<file path="src/rtl/regbus_master_if.sv">
// Core request/response and register-bus signal bundle for regbus_master.
// The master modport is the bridge side; slave is the core + responder side.
interface regbus_master_if;
    logic        req_valid;
    logic        req_ready;
    logic        req_we;
    logic [15:0] req_addr;
    logic [1:0]  req_size;
    logic        req_signed;
    logic [31:0] req_wdata;

    logic        resp_valid;
    logic        resp_ready;
    logic [31:0] resp_rdata;
    logic        resp_err;

    logic        wr_en;
    logic [3:0]  be;
    logic [15:0] wr_addr;
    logic [31:0] wdata;

    logic        rd_en;
    logic [15:0] rd_addr;
    logic [31:0] rdata;
    logic        rd_rdy;

    modport master (
        input  req_valid,
        input  req_we,
        input  req_addr,
        input  req_size,
        input  req_signed,
        input  req_wdata,
        output req_ready,
        output resp_valid,
        input  resp_ready,
        output resp_rdata,
        output resp_err,
        output wr_en,
        output be,
        output wr_addr,
        output wdata,
        output rd_en,
        output rd_addr,
        input  rdata,
        input  rd_rdy
    );

    modport slave (
        output req_valid,
        output req_we,
        output req_addr,
        output req_size,
        output req_signed,
        output req_wdata,
        input  req_ready,
        input  resp_valid,
        output resp_ready,
        input  resp_rdata,
        input  resp_err,
        input  wr_en,
        input  be,
        input  wr_addr,
        input  wdata,
        input  rd_en,
        input  rd_addr,
        output rdata,
        output rd_rdy
    );
endinterface

</file>
<file path="src/rtl/regbus_master.sv">
// Bridges single core load/store requests onto a 32-bit register bus,
// with lane steering, load formatting and a bounded read wait.
module regbus_master #(
    parameter int unsigned TIMEOUT = 15
) (
    input  logic             clk,
    input  logic             rstb,
    regbus_master_if.master  bus
);

    typedef enum logic [2:0] {
        IDLE,
        WR,
        RD,
        WAIT,
        RESP
    } state_e;

    localparam int unsigned CW = (TIMEOUT > 1) ? $clog2(TIMEOUT) : 1;
    localparam logic [CW-1:0] CNT_LAST = CW'(TIMEOUT - 1);

    state_e        state_q, state_d;
    logic [15:0]   addr_q, addr_d;
    logic [1:0]    lane_q, lane_d;
    logic [1:0]    size_q, size_d;
    logic          sgn_q, sgn_d;
    logic [3:0]    be_q, be_d;
    logic [31:0]   wdata_q, wdata_d;
    logic [CW-1:0] cnt_q, cnt_d;
    logic [31:0]   rdata_q, rdata_d;
    logic          err_q, err_d;

    logic          misalign;
    logic          bad_req;

    function automatic logic [3:0] be_of(input logic [1:0] size,
                                         input logic [1:0] lane);
        logic [3:0] m;
        m = 4'b1111;
        case (size)
            2'd0: begin
                case (lane)
                    2'd0:    m = 4'b0001;
                    2'd1:    m = 4'b0010;
                    2'd2:    m = 4'b0100;
                    default: m = 4'b1000;
                endcase
            end
            2'd1:    m = lane[1] ? 4'b1100 : 4'b0011;
            default: m = 4'b1111;
        endcase
        return m;
    endfunction

    function automatic logic [31:0] wdata_of(input logic [1:0]  size,
                                             input logic [31:0] d);
        logic [31:0] w;
        case (size)
            2'd0:    w = {4{d[7:0]}};
            2'd1:    w = {2{d[15:0]}};
            default: w = d;
        endcase
        return w;
    endfunction

    function automatic logic [31:0] fmt_load(input logic [31:0] raw,
                                             input logic [1:0]  size,
                                             input logic [1:0]  lane,
                                             input logic        sgn);
        logic [7:0]  b;
        logic [15:0] h;
        logic [31:0] r;
        case (lane)
            2'd0:    b = raw[7:0];
            2'd1:    b = raw[15:8];
            2'd2:    b = raw[23:16];
            default: b = raw[31:24];
        endcase
        h = lane[1] ? raw[31:16] : raw[15:0];
        case (size)
            2'd0:    r = {{24{sgn & b[7]}}, b};
            2'd1:    r = {{16{sgn & h[15]}}, h};
            default: r = raw;
        endcase
        return r;
    endfunction

    assign misalign = ((bus.req_size == 2'd1) && bus.req_addr[0]) ||
                      ((bus.req_size == 2'd2) && (bus.req_addr[1:0] != 2'b00));
    assign bad_req  = (bus.req_size == 2'd3) || misalign;

    always_comb begin
        state_d = state_q;
        addr_d  = addr_q;
        lane_d  = lane_q;
        size_d  = size_q;
        sgn_d   = sgn_q;
        be_d    = be_q;
        wdata_d = wdata_q;
        cnt_d   = cnt_q;
        rdata_d = rdata_q;
        err_d   = err_q;
        unique case (state_q)
            IDLE: begin
                if (bus.req_valid) begin
                    if (bad_req) begin
                        state_d = RESP;
                        err_d   = 1'b1;
                        rdata_d = '0;
                    end else begin
                        state_d = bus.req_we ? WR : RD;
                        addr_d  = {bus.req_addr[15:2], 2'b00};
                        lane_d  = bus.req_addr[1:0];
                        size_d  = bus.req_size;
                        sgn_d   = bus.req_signed;
                        be_d    = be_of(bus.req_size, bus.req_addr[1:0]);
                        wdata_d = wdata_of(bus.req_size, bus.req_wdata);
                    end
                end
            end
            WR: begin
                state_d = RESP;
                err_d   = 1'b0;
                rdata_d = '0;
            end
            RD: begin
                state_d = WAIT;
                cnt_d   = '0;
            end
            WAIT: begin
                // A response landing on the expiry cycle still wins.
                if (bus.rd_rdy) begin
                    state_d = RESP;
                    err_d   = 1'b0;
                    rdata_d = fmt_load(bus.rdata, size_q, lane_q, sgn_q);
                end else if (cnt_q == CNT_LAST) begin
                    state_d = RESP;
                    err_d   = 1'b1;
                    rdata_d = '0;
                end else begin
                    cnt_d = cnt_q + 1'b1;
                end
            end
            RESP: begin
                if (bus.resp_ready) begin
                    state_d = IDLE;
                end
            end
            default: state_d = IDLE;
        endcase
    end

    always_ff @(posedge clk or negedge rstb) begin
        if (!rstb) begin
            state_q <= IDLE;
            addr_q  <= '0;
            lane_q  <= '0;
            size_q  <= '0;
            sgn_q   <= 1'b0;
            be_q    <= '0;
            wdata_q <= '0;
            cnt_q   <= '0;
            rdata_q <= '0;
            err_q   <= 1'b0;
        end else begin
            state_q <= state_d;
            addr_q  <= addr_d;
            lane_q  <= lane_d;
            size_q  <= size_d;
            sgn_q   <= sgn_d;
            be_q    <= be_d;
            wdata_q <= wdata_d;
            cnt_q   <= cnt_d;
            rdata_q <= rdata_d;
            err_q   <= err_d;
        end
    end

    assign bus.req_ready  = (state_q == IDLE);
    assign bus.resp_valid = (state_q == RESP);
    assign bus.resp_rdata = rdata_q;
    assign bus.resp_err   = err_q;
    assign bus.wr_en      = (state_q == WR);
    assign bus.be         = be_q;
    assign bus.wr_addr    = addr_q;
    assign bus.wdata      = wdata_q;
    assign bus.rd_en      = (state_q == RD);
    assign bus.rd_addr    = addr_q;

endmodule

</file>
<file path="src/flat_wrapper.sv">
// flat-port wrapper written by rule: the top's interface ports become plain ports
module regbus_master_flat 
#(
    parameter int unsigned TIMEOUT = 15
)
  (clk, rstb, bus_req_valid, bus_req_we, bus_req_addr, bus_req_size, bus_req_signed, bus_req_wdata, bus_req_ready, bus_resp_valid, bus_resp_ready, bus_resp_rdata, bus_resp_err, bus_wr_en, bus_be, bus_wr_addr, bus_wdata, bus_rd_en, bus_rd_addr, bus_rdata, bus_rd_rdy);
  regbus_master_if bus_i ();
  input  logic clk;
  input  logic rstb;
  input wire logic [$bits(bus_i.req_valid)-1:0] bus_req_valid;
  input wire logic [$bits(bus_i.req_we)-1:0] bus_req_we;
  input wire logic [$bits(bus_i.req_addr)-1:0] bus_req_addr;
  input wire logic [$bits(bus_i.req_size)-1:0] bus_req_size;
  input wire logic [$bits(bus_i.req_signed)-1:0] bus_req_signed;
  input wire logic [$bits(bus_i.req_wdata)-1:0] bus_req_wdata;
  output wire logic [$bits(bus_i.req_ready)-1:0] bus_req_ready;
  output wire logic [$bits(bus_i.resp_valid)-1:0] bus_resp_valid;
  input wire logic [$bits(bus_i.resp_ready)-1:0] bus_resp_ready;
  output wire logic [$bits(bus_i.resp_rdata)-1:0] bus_resp_rdata;
  output wire logic [$bits(bus_i.resp_err)-1:0] bus_resp_err;
  output wire logic [$bits(bus_i.wr_en)-1:0] bus_wr_en;
  output wire logic [$bits(bus_i.be)-1:0] bus_be;
  output wire logic [$bits(bus_i.wr_addr)-1:0] bus_wr_addr;
  output wire logic [$bits(bus_i.wdata)-1:0] bus_wdata;
  output wire logic [$bits(bus_i.rd_en)-1:0] bus_rd_en;
  output wire logic [$bits(bus_i.rd_addr)-1:0] bus_rd_addr;
  input wire logic [$bits(bus_i.rdata)-1:0] bus_rdata;
  input wire logic [$bits(bus_i.rd_rdy)-1:0] bus_rd_rdy;
  assign bus_i.req_valid = bus_req_valid;
  assign bus_i.req_we = bus_req_we;
  assign bus_i.req_addr = bus_req_addr;
  assign bus_i.req_size = bus_req_size;
  assign bus_i.req_signed = bus_req_signed;
  assign bus_i.req_wdata = bus_req_wdata;
  assign bus_req_ready = bus_i.req_ready;
  assign bus_resp_valid = bus_i.resp_valid;
  assign bus_i.resp_ready = bus_resp_ready;
  assign bus_resp_rdata = bus_i.resp_rdata;
  assign bus_resp_err = bus_i.resp_err;
  assign bus_wr_en = bus_i.wr_en;
  assign bus_be = bus_i.be;
  assign bus_wr_addr = bus_i.wr_addr;
  assign bus_wdata = bus_i.wdata;
  assign bus_rd_en = bus_i.rd_en;
  assign bus_rd_addr = bus_i.rd_addr;
  assign bus_i.rdata = bus_rdata;
  assign bus_i.rd_rdy = bus_rd_rdy;
  regbus_master #(.TIMEOUT(TIMEOUT)) u_core (.clk(clk), .rstb(rstb), .bus(bus_i));
endmodule
</file>
<file path="config.mk">
export PLATFORM = ihp-sg13g2
export DESIGN_NAME = regbus_master_flat
export DESIGN_NICKNAME = d
export VERILOG_FILES = /design/src/rtl/regbus_master_if.sv /design/src/rtl/regbus_master.sv /design/src/flat_wrapper.sv
export SDC_FILE = /design/constraint.sdc
export NUM_CORES = 1
export LEC_CHECK = 0
export BUFFER_PORTS_ARGS = -buffer_cell sg13g2_buf_2
export CAP_MARGIN = 20
export CORE_MARGIN = 24
export CORE_UTILIZATION = 52
export CTS_BUF_LIST = sg13g2_buf_8
export DETAILED_ROUTE_END_ITERATION = 10
export HOLD_SLACK_MARGIN = 0.1
export PLACE_DENSITY = 0.93
export SYNTH_ARGS = -nofsm -noshare
export SYNTH_HDL_FRONTEND = slang
export SYNTH_SLANG_ARGS = --single-unit
</file>
<file path="constraint.sdc">
create_clock -name clk -period 1.3 [get_ports clk]
set_input_delay 0.065 -clock clk [delete_from_list [all_inputs] [get_ports clk]]
set_output_delay 0.065 -clock clk [all_outputs]
set_load 0.02 [all_outputs]
</file>
==> impl_results.md, run 1 <==
- Final hold vios: 0
- Largest net degree at the start of global routing: 17
- CORE AREA: 16100 um2
- DRC: 0
- CTS tree: built
- Vias per Instance: 6.11
- Final worst path period need: 1.24 ns
- Initial Util: 0.541
- Vias: 4820
- First-pass GRT wire length: 36300 um
- PD cells: 930 nW/um2
- Static leakage: 0.369 uW
- Fmax: 806 MHz
- Syn Area/Cell: 17.4 um2
- Layout Nets: 879
- Reg-to-Reg Start: u_core.state_q[1]$_DFFE_PN0P_
- Clk Tree Root Cell: buf_8
- Util after Layout: 0.742
- GRT Total Usage: 0.106
- Die area: 31500 um2
- Flops & latches, synth: 95
- Setup-failing EPs final: 0
- Mapped Cells: 501
- Min-delay worst type: in2reg
- Port buffer count: 189
- GRT Residual Overflow: 0
- Row Count: 33
- Starting DRC count in detailed routing: 290
- Cell Area, Synth: 8710 um2
- Max clock buf depth: 2
- Share of layout cells above drive strength 1: 0.294
- Detail Route Antenna Nets: 0
- Worst-path clk slew: 0.03 ns
- Min-Delay Startpoint: bus_req_wdata[27]
- Initial antenna violation count: 0
- Seq/Total Area, Yosys: 0.535
- Main synth FF type: dfrbpq_1
- GPL Wtd Cong: 0.614
- Vias in the first global route: 4677
- Worst slew pin tran: 0.416 ns
- TritonRoute pass-1 iters: 4
- Tapcells: 0
- Max-fanout violation count: 1
- Die X-Extent: 177 um
- Crit path DAT: 1.34 ns
- Final WL: 24900 um
- DP Wirelength: 18800 um
- Crit Path Max Fanout: 8
- Critical Path Start Type: flop
- Final worst-path cycle share: 0.954
- Status: complete, but fails checks
- Cts bufs inserted: 17
- Crit. Startpoint: u_core.state_q[1]$_DFFE_PN0P_
- Failing checks: fanout limit
- Yosys synthesis warning count: 1
- # clock sinks: 95
- Setup Crit Path Kind: reg2reg
- Final Skew: 0.00665 ns
- I/O pin total: 194
- WP data required: 1.40 ns
- Antenna cells: 0
- Max_slew headroom: 0.834
- Setup TNS: 0 ns
- Drt wl/cell: 31.6 um
- Chip Height: 177 um
- Synth cell types: 29
- Maximum VDD drop: 0.00922 V
- Worst Setup End Kind: flop
- Final Slew Violations: 0
- Clock Latency Late Sink: 0.23 ns
- # H-tree levels: 4
- Max Cap Violations: 0
- Area Growth Syn to Fin: 37.3%
-- kinds of logic after synthesis --
logic type,Yosys count,synth area share
simple gates,165,0.160
compound gates,134,0.155
flops,95,0.535
buf+inv,67,0.0661
mux,39,0.0836
other cells,1,0.000834
-- flip-flops by register name (all words and copies together) (netlist names) --
register,count
u_core.state_q,3
u_core.bus.wdata,32
u_core.lane_q,2
u_core.cnt_q,4
u_core.bus.resp_rdata,32
u_core.bus.be,4
u_core.bus.rd_addr,14
u_core.size_q,2
u_core.sgn_q,1
u_core.bus.resp_err,1
-- critical path, stage by stage, from the launching register on --
cell and delay [ns]:
dfrbpq_1 0.21, or3_2 0.23, nor3_2 0.11, buf_2 0.13
buf_8 0.09, buf_4 0.11, buf_1 0.11, nor2_1 0.05
a21oi_1 0.07
-- area by class of cell --
class	count	area (um2)
Multi-Input combinational cell	338	3480
Fill cell	656	4150
Clock buffer	17	401
Sequential cell	95	4660
Inverter	16	88.9
Tie cell	4	29.0
Timing Repair Buffer	318	3290
Clock inverter	1	5.44
-- metal layers --
layer / wire, um / global-route usage / up-vias
Metal1: - / - / 2354
Metal3: 10600 / 0.158 / 209
Metal4: 1370 / 0.00562 / 0
Metal5: 0 / 0 / -
Metal2: 12900 / 0.276 / 2257
-- cell usage in the layout, fill, tap and decap left out, types with 3 or more instances in the layout --
master and n:
buf_4 3, dlygate4sd3_1 61, or2_1 3, a22oi_1 12, nand2b_1 27, a221oi_1 9, buf_2 199, inv_1 16
buf_8 20, buf_1 52, o21ai_1 38, nand3_1 19, nor2_1 32, a21o_1 16, mux2_1 38, nor3_1 3
nor2_2 3, a21oi_1 58, dfrbpq_1 94, and2_1 20, tielo 4, nand2_1 35, nor2b_1 17
-- synth_stat cells (4+ instances only) --
master,number,share of area
dfrbpq_1,95,0.53
a21oi_1,58,0.060
mux2_1,38,0.079
o21ai_1,38,0.040
nand2_1,35,0.029
nor2_1,32,0.027
buf_1,30,0.025
nand2b_1,27,0.028
and2_1,20,0.021
nand3_1,19,0.020
nor2b_1,18,0.019
a21o_1,16,0.023
inv_1,15,0.0094
a22oi_1,12,0.015
buf_2,10,0.010
a221oi_1,9,0.015
buf_4,9,0.015
nor3_1,4,0.0042
-- per-stage QoR --
stage	setup WS [ns]	cells	total power (uW)	hold WS [ns]	cell area, um2
after CTS	0.0321	785	11100	0.102	11900
after detailed placement	-0.0620	705	9310	0.232	10500
final	0.0599	789	11100	0.122	12000
after global routing	-0.0146	789	11600	0.101	12000
after global placement	0.0487	705	9160	0.230	10500
after floorplan	0.166	504	7960	0.161	8730
-- report_power, final --
| part | switching [uW] | total (uW) | internal [uW] |
|---|---|---|---|
| combinational | 2050 | 3820 | 1770 |
| sequential | 424 | 5640 | 5220 |
| clock | 706 | 1660 | 954 |
-- worst paths after layout --
path,slack (ns),endpoint,depth (start not counted)
min in group asynchronous,0.19,u_core.bus.wdata[0]$_DFFE_PN0P_,2
setup reg to reg,0.06,u_core.bus.wdata[18]$_DFFE_PN0P_,8
max in group asynchronous,0.72,u_core.bus.rd_addr[3]$_DFFE_PN0P_,3
setup / recovery,0.06,u_core.bus.wdata[18]$_DFFE_PN0P_,8
hold reg to reg,0.29,u_core.bus.resp_err$_DFFE_PN0P_,2
hold / removal,0.12,u_core.bus.wdata[27]$_DFFE_PN0P_,4
-- what timing repair did --
| action | CTS | global route |
|---|---|---|
| endpoints found under the setup margin | 19 | 49 |
| endpoints found under the hold margin | 65 | 0 |
| setup buffers | 1 | 4 |
| hold buffers | 61 | 0 |
| gates resized for setup | 0 | 7 |
| pin swaps | 1 | 3 |
Power figures use the tool's default switching activity.
==> run 2: changes to the inputs <==
--- a/config.mk
+++ b/config.mk
@@ -7,12 +7,13 @@
 export LEC_CHECK = 0
 export BUFFER_PORTS_ARGS = -buffer_cell sg13g2_buf_2
 export CAP_MARGIN = 20
+export CORE_ASPECT_RATIO = 0.5
 export CORE_MARGIN = 24
-export CORE_UTILIZATION = 52
+export CORE_UTILIZATION = 56
 export CTS_BUF_LIST = sg13g2_buf_8
 export DETAILED_ROUTE_END_ITERATION = 10
 export HOLD_SLACK_MARGIN = 0.1
-export PLACE_DENSITY = 0.93
+export PLACE_DENSITY = 0.95
 export SYNTH_ARGS = -nofsm -noshare
 export SYNTH_HDL_FRONTEND = slang
 export SYNTH_SLANG_ARGS = --single-unit
==> constraint.sdc (replaced) <==
create_clock -name clk -period 1.5 [get_ports clk]
set_input_delay 0.075 -clock clk [delete_from_list [all_inputs] [get_ports clk]]
set_output_delay 0.075 -clock clk [all_outputs]
set_load 0.02 [all_outputs]
==> impl_results.md, run 2 (synthesis gave the netlist of run 1 again) <==
- Crit path max-delay family: buffers and inverters
- WP data required: 1.61 ns (+0.21 ns)
- Port buffer count: 189 (unchanged)
- Final hold vios: 0 (unchanged)
- PD cells: 820 nW/um2 (-12%)
- Final Slew Violations: 0 (unchanged)
- Setup Crit Path Kind: in2reg
- Most used cell, CP: buf_2
- Most common cell after layout, fill and taps aside: buf_2
- R2R Path End: u_core.bus.resp_rdata[14]$_DFFE_PN0P_
- Setup slack, reg-to-reg: 0.09 ns (+0.03 ns)
- Crit. Startpoint: bus_req_addr[0]
- Final worst-path cycle share: 1.00
- Most frequent cells in the layout: buf_2, dfrbpq_1, dlygate4sd3_1
- Critical path buffers and inverters: 4 (unchanged)
- Worst slew pin tran: 0.368 ns (-0.0481 ns)
- Share of layout cells above drive strength 1: 0.293 (-0.000829)
- Cts bufs inserted: 17 (unchanged)
- GRT Residual Overflow: 0 (unchanged)
- Fmax: 667 MHz
- CP Cell Sequence: dlygate4sd3_1 -> buf_2 -> o21ai_1 -> a22oi_1 -> nor3_2 -> buf_2 -> buf_2 -> mux2_1
- CP max stage cell: dlygate4sd3_1
- Layout Nets: 871 (-0.91%)
- DP Wirelength: 18500 um (-1.6%)
- Largest net degree at the start of global routing: 17 (unchanged)
- Reg-to-Reg Start: u_core.state_q[0]$_DFFE_PN0P_
- Max-fanout violation count: 1 (unchanged)
- Die area: 30500 um2 (-2.9%)
- DRC: 0 (unchanged)
- Clock Latency Late Sink: 0.23 ns (about the same)
- Final worst slack: 0.000692 ns (-0.0592 ns)
- Worst Setup End Kind: flop
- First-pass GRT wire length: 38100 um (+5.0%)
- # clock sinks: 95 (unchanged)
- Drt wl/cell: 34.3 um (+8.7%)
- Final Skew: 0.00523 ns (-0.00142 ns)
- Setup TNS: 0 ns (unchanged)
- Static leakage: 0.297 uW (-20%)
- CTS tree: built
- Clk Tree Root Cell: buf_8
- I/O pin total: 194 (unchanged)
- Antenna cells: 0 (unchanged)
- Detail Route Antenna Nets: 0 (unchanged)
- Final worst path period need: 1.50 ns
- Crit path DAT: 1.61 ns (+0.27 ns)
- Max Cap Violations: 0 (unchanged)
- Starting DRC count in detailed routing: 503 (+73%)
- Area Growth Syn to Fin: 36.3%
- Vias: 5142 (+6.7%)
- Worst-path clk slew: 0.03 ns (about the same)
- Max incr delay on CP: 0.37 ns (+0.14 ns)
- # H-tree levels: 4 (unchanged)
- Min-delay worst type: in2reg
- R2R cell count: 7 (-1)
- Max clock buf depth: 2 (unchanged)
- DP Worst Slack: -0.00590 ns (+0.0561 ns)
- Row Count: 22 (-33%)
- Worst Setup EP: u_core.bus.rd_addr[3]$_DFFE_PN0P_
- Status: complete, but fails checks
- Tapcells: 0 (unchanged)
- Final WL: 26800 um (+7.6%)
- Setup-failing EPs final: 0 (unchanged)
- GRT Total Usage: 0.113 (+0.00637)
- GPL Wtd Cong: 0.567 (-7.7%)
- Vias in the first global route: 4798 (+2.6%)
- TritonRoute pass-1 iters: 5 (+1)
- Maximum VDD drop: 0.0152 V (+65%)
- Chip Height: 136 um (-23%)
- Die X-Extent: 224 um (+26%)
- Initial antenna violation count: 0 (unchanged)
- Failing checks: fanout limit
- Initial Util: 0.594 (+0.0538)
- CORE AREA: 14600 um2 (-9.0%)
- Critical Path Start Type: primary input
- Vias per Instance: 6.58 (+7.8%)
- Crit Path Max Fanout: 8 (unchanged)
- Max_slew headroom: 0.853 (+0.0192)
- Levels on crit path: 8 (unchanged)
## run 2: cell count changes in the layout (fill, tap and decap cells not counted), sizes merged
cell / change
buf: -10
dlygate4sd3: +2
## run 2: worst min-delay path, stage by stage
cell	delay [ns]
buf_2	0.06
and2_1	0.07
a21oi_1	0.04
a21oi_1	0.06
## run 2: how the worst min path moves through the flow
| stage | startpoint | slack (ns) | cells after the start | to |
|---|---|---|---|---|
| final | bus_req_wdata[22] | 0.11 | 4 | u_core.bus.wdata[22]$_DFFE_PN0P_ |
| after global placement | bus_req_signed | 0.24 | 3 | u_core.sgn_q$_DFFE_PN0P_ |
| after global routing | bus_req_wdata[22] | 0.10 | 4 | u_core.bus.wdata[22]$_DFFE_PN0P_ |
| after CTS | bus_req_valid | 0.10 | 3 | u_core.state_q[0]$_DFFE_PN0P_ |
| after detailed placement | bus_req_signed | 0.24 | 3 | u_core.sgn_q$_DFFE_PN0P_ |
| after floorplan | rstb | 0.17 | 0 | u_core.bus.be[0]$_DFFE_PN0P_ |
## run 2: repair_timing
action                                 in CTS  in global routing
gates resized for setup                     0                  7
pin swaps                                   1                  3
endpoints found under the hold margin      67                  1
hold buffers                               62                  1
setup buffers                               2                  2
setup endpoints to repair                   1                 43
## run 2: area by class of cell
type	instances	area, um2
Sequential cell	95	4650
Clock inverter	1	5.44
Inverter	16	90.7
Multi-Input combinational cell	338	3480
Fill cell	477	2780
Clock buffer	17	401
Timing Repair Buffer	310	3210
Tie cell	4	29.0
## run 2: per-stage QoR
stage / std cells / hold WS [ns] / power [uW] / area, um2 / utilization
finish: 781 / 0.111 / 9730 / 11900 / 0.810
global route: 781 / 0.104 / 10100 / 11900 / 0.810
CTS: 778 / 0.100 / 9550 / 11800 / 0.807
detailed placement: 696 / 0.241 / 8020 / 10400 / 0.709
global placement: 696 / 0.237 / 7900 / 10400 / 0.709
floorplan: 504 / 0.171 / 6900 / 8730 / -
## run 2: power by group
group          switching [uW]  total (uW)  internal, uW
clock network             624        1450           827
registers                 413        4930          4520
logic                    1850        3350          1500
## run 2: per-layer routing
layer | track usage | up-vias | wire, um
Metal5 | 0 | - | 35
Metal4 | 0.0118 | 9 | 2750
Metal3 | 0.146 | 417 | 9850
Metal2 | 0.319 | 2375 | 14100
Metal1 | - | 2341 | -
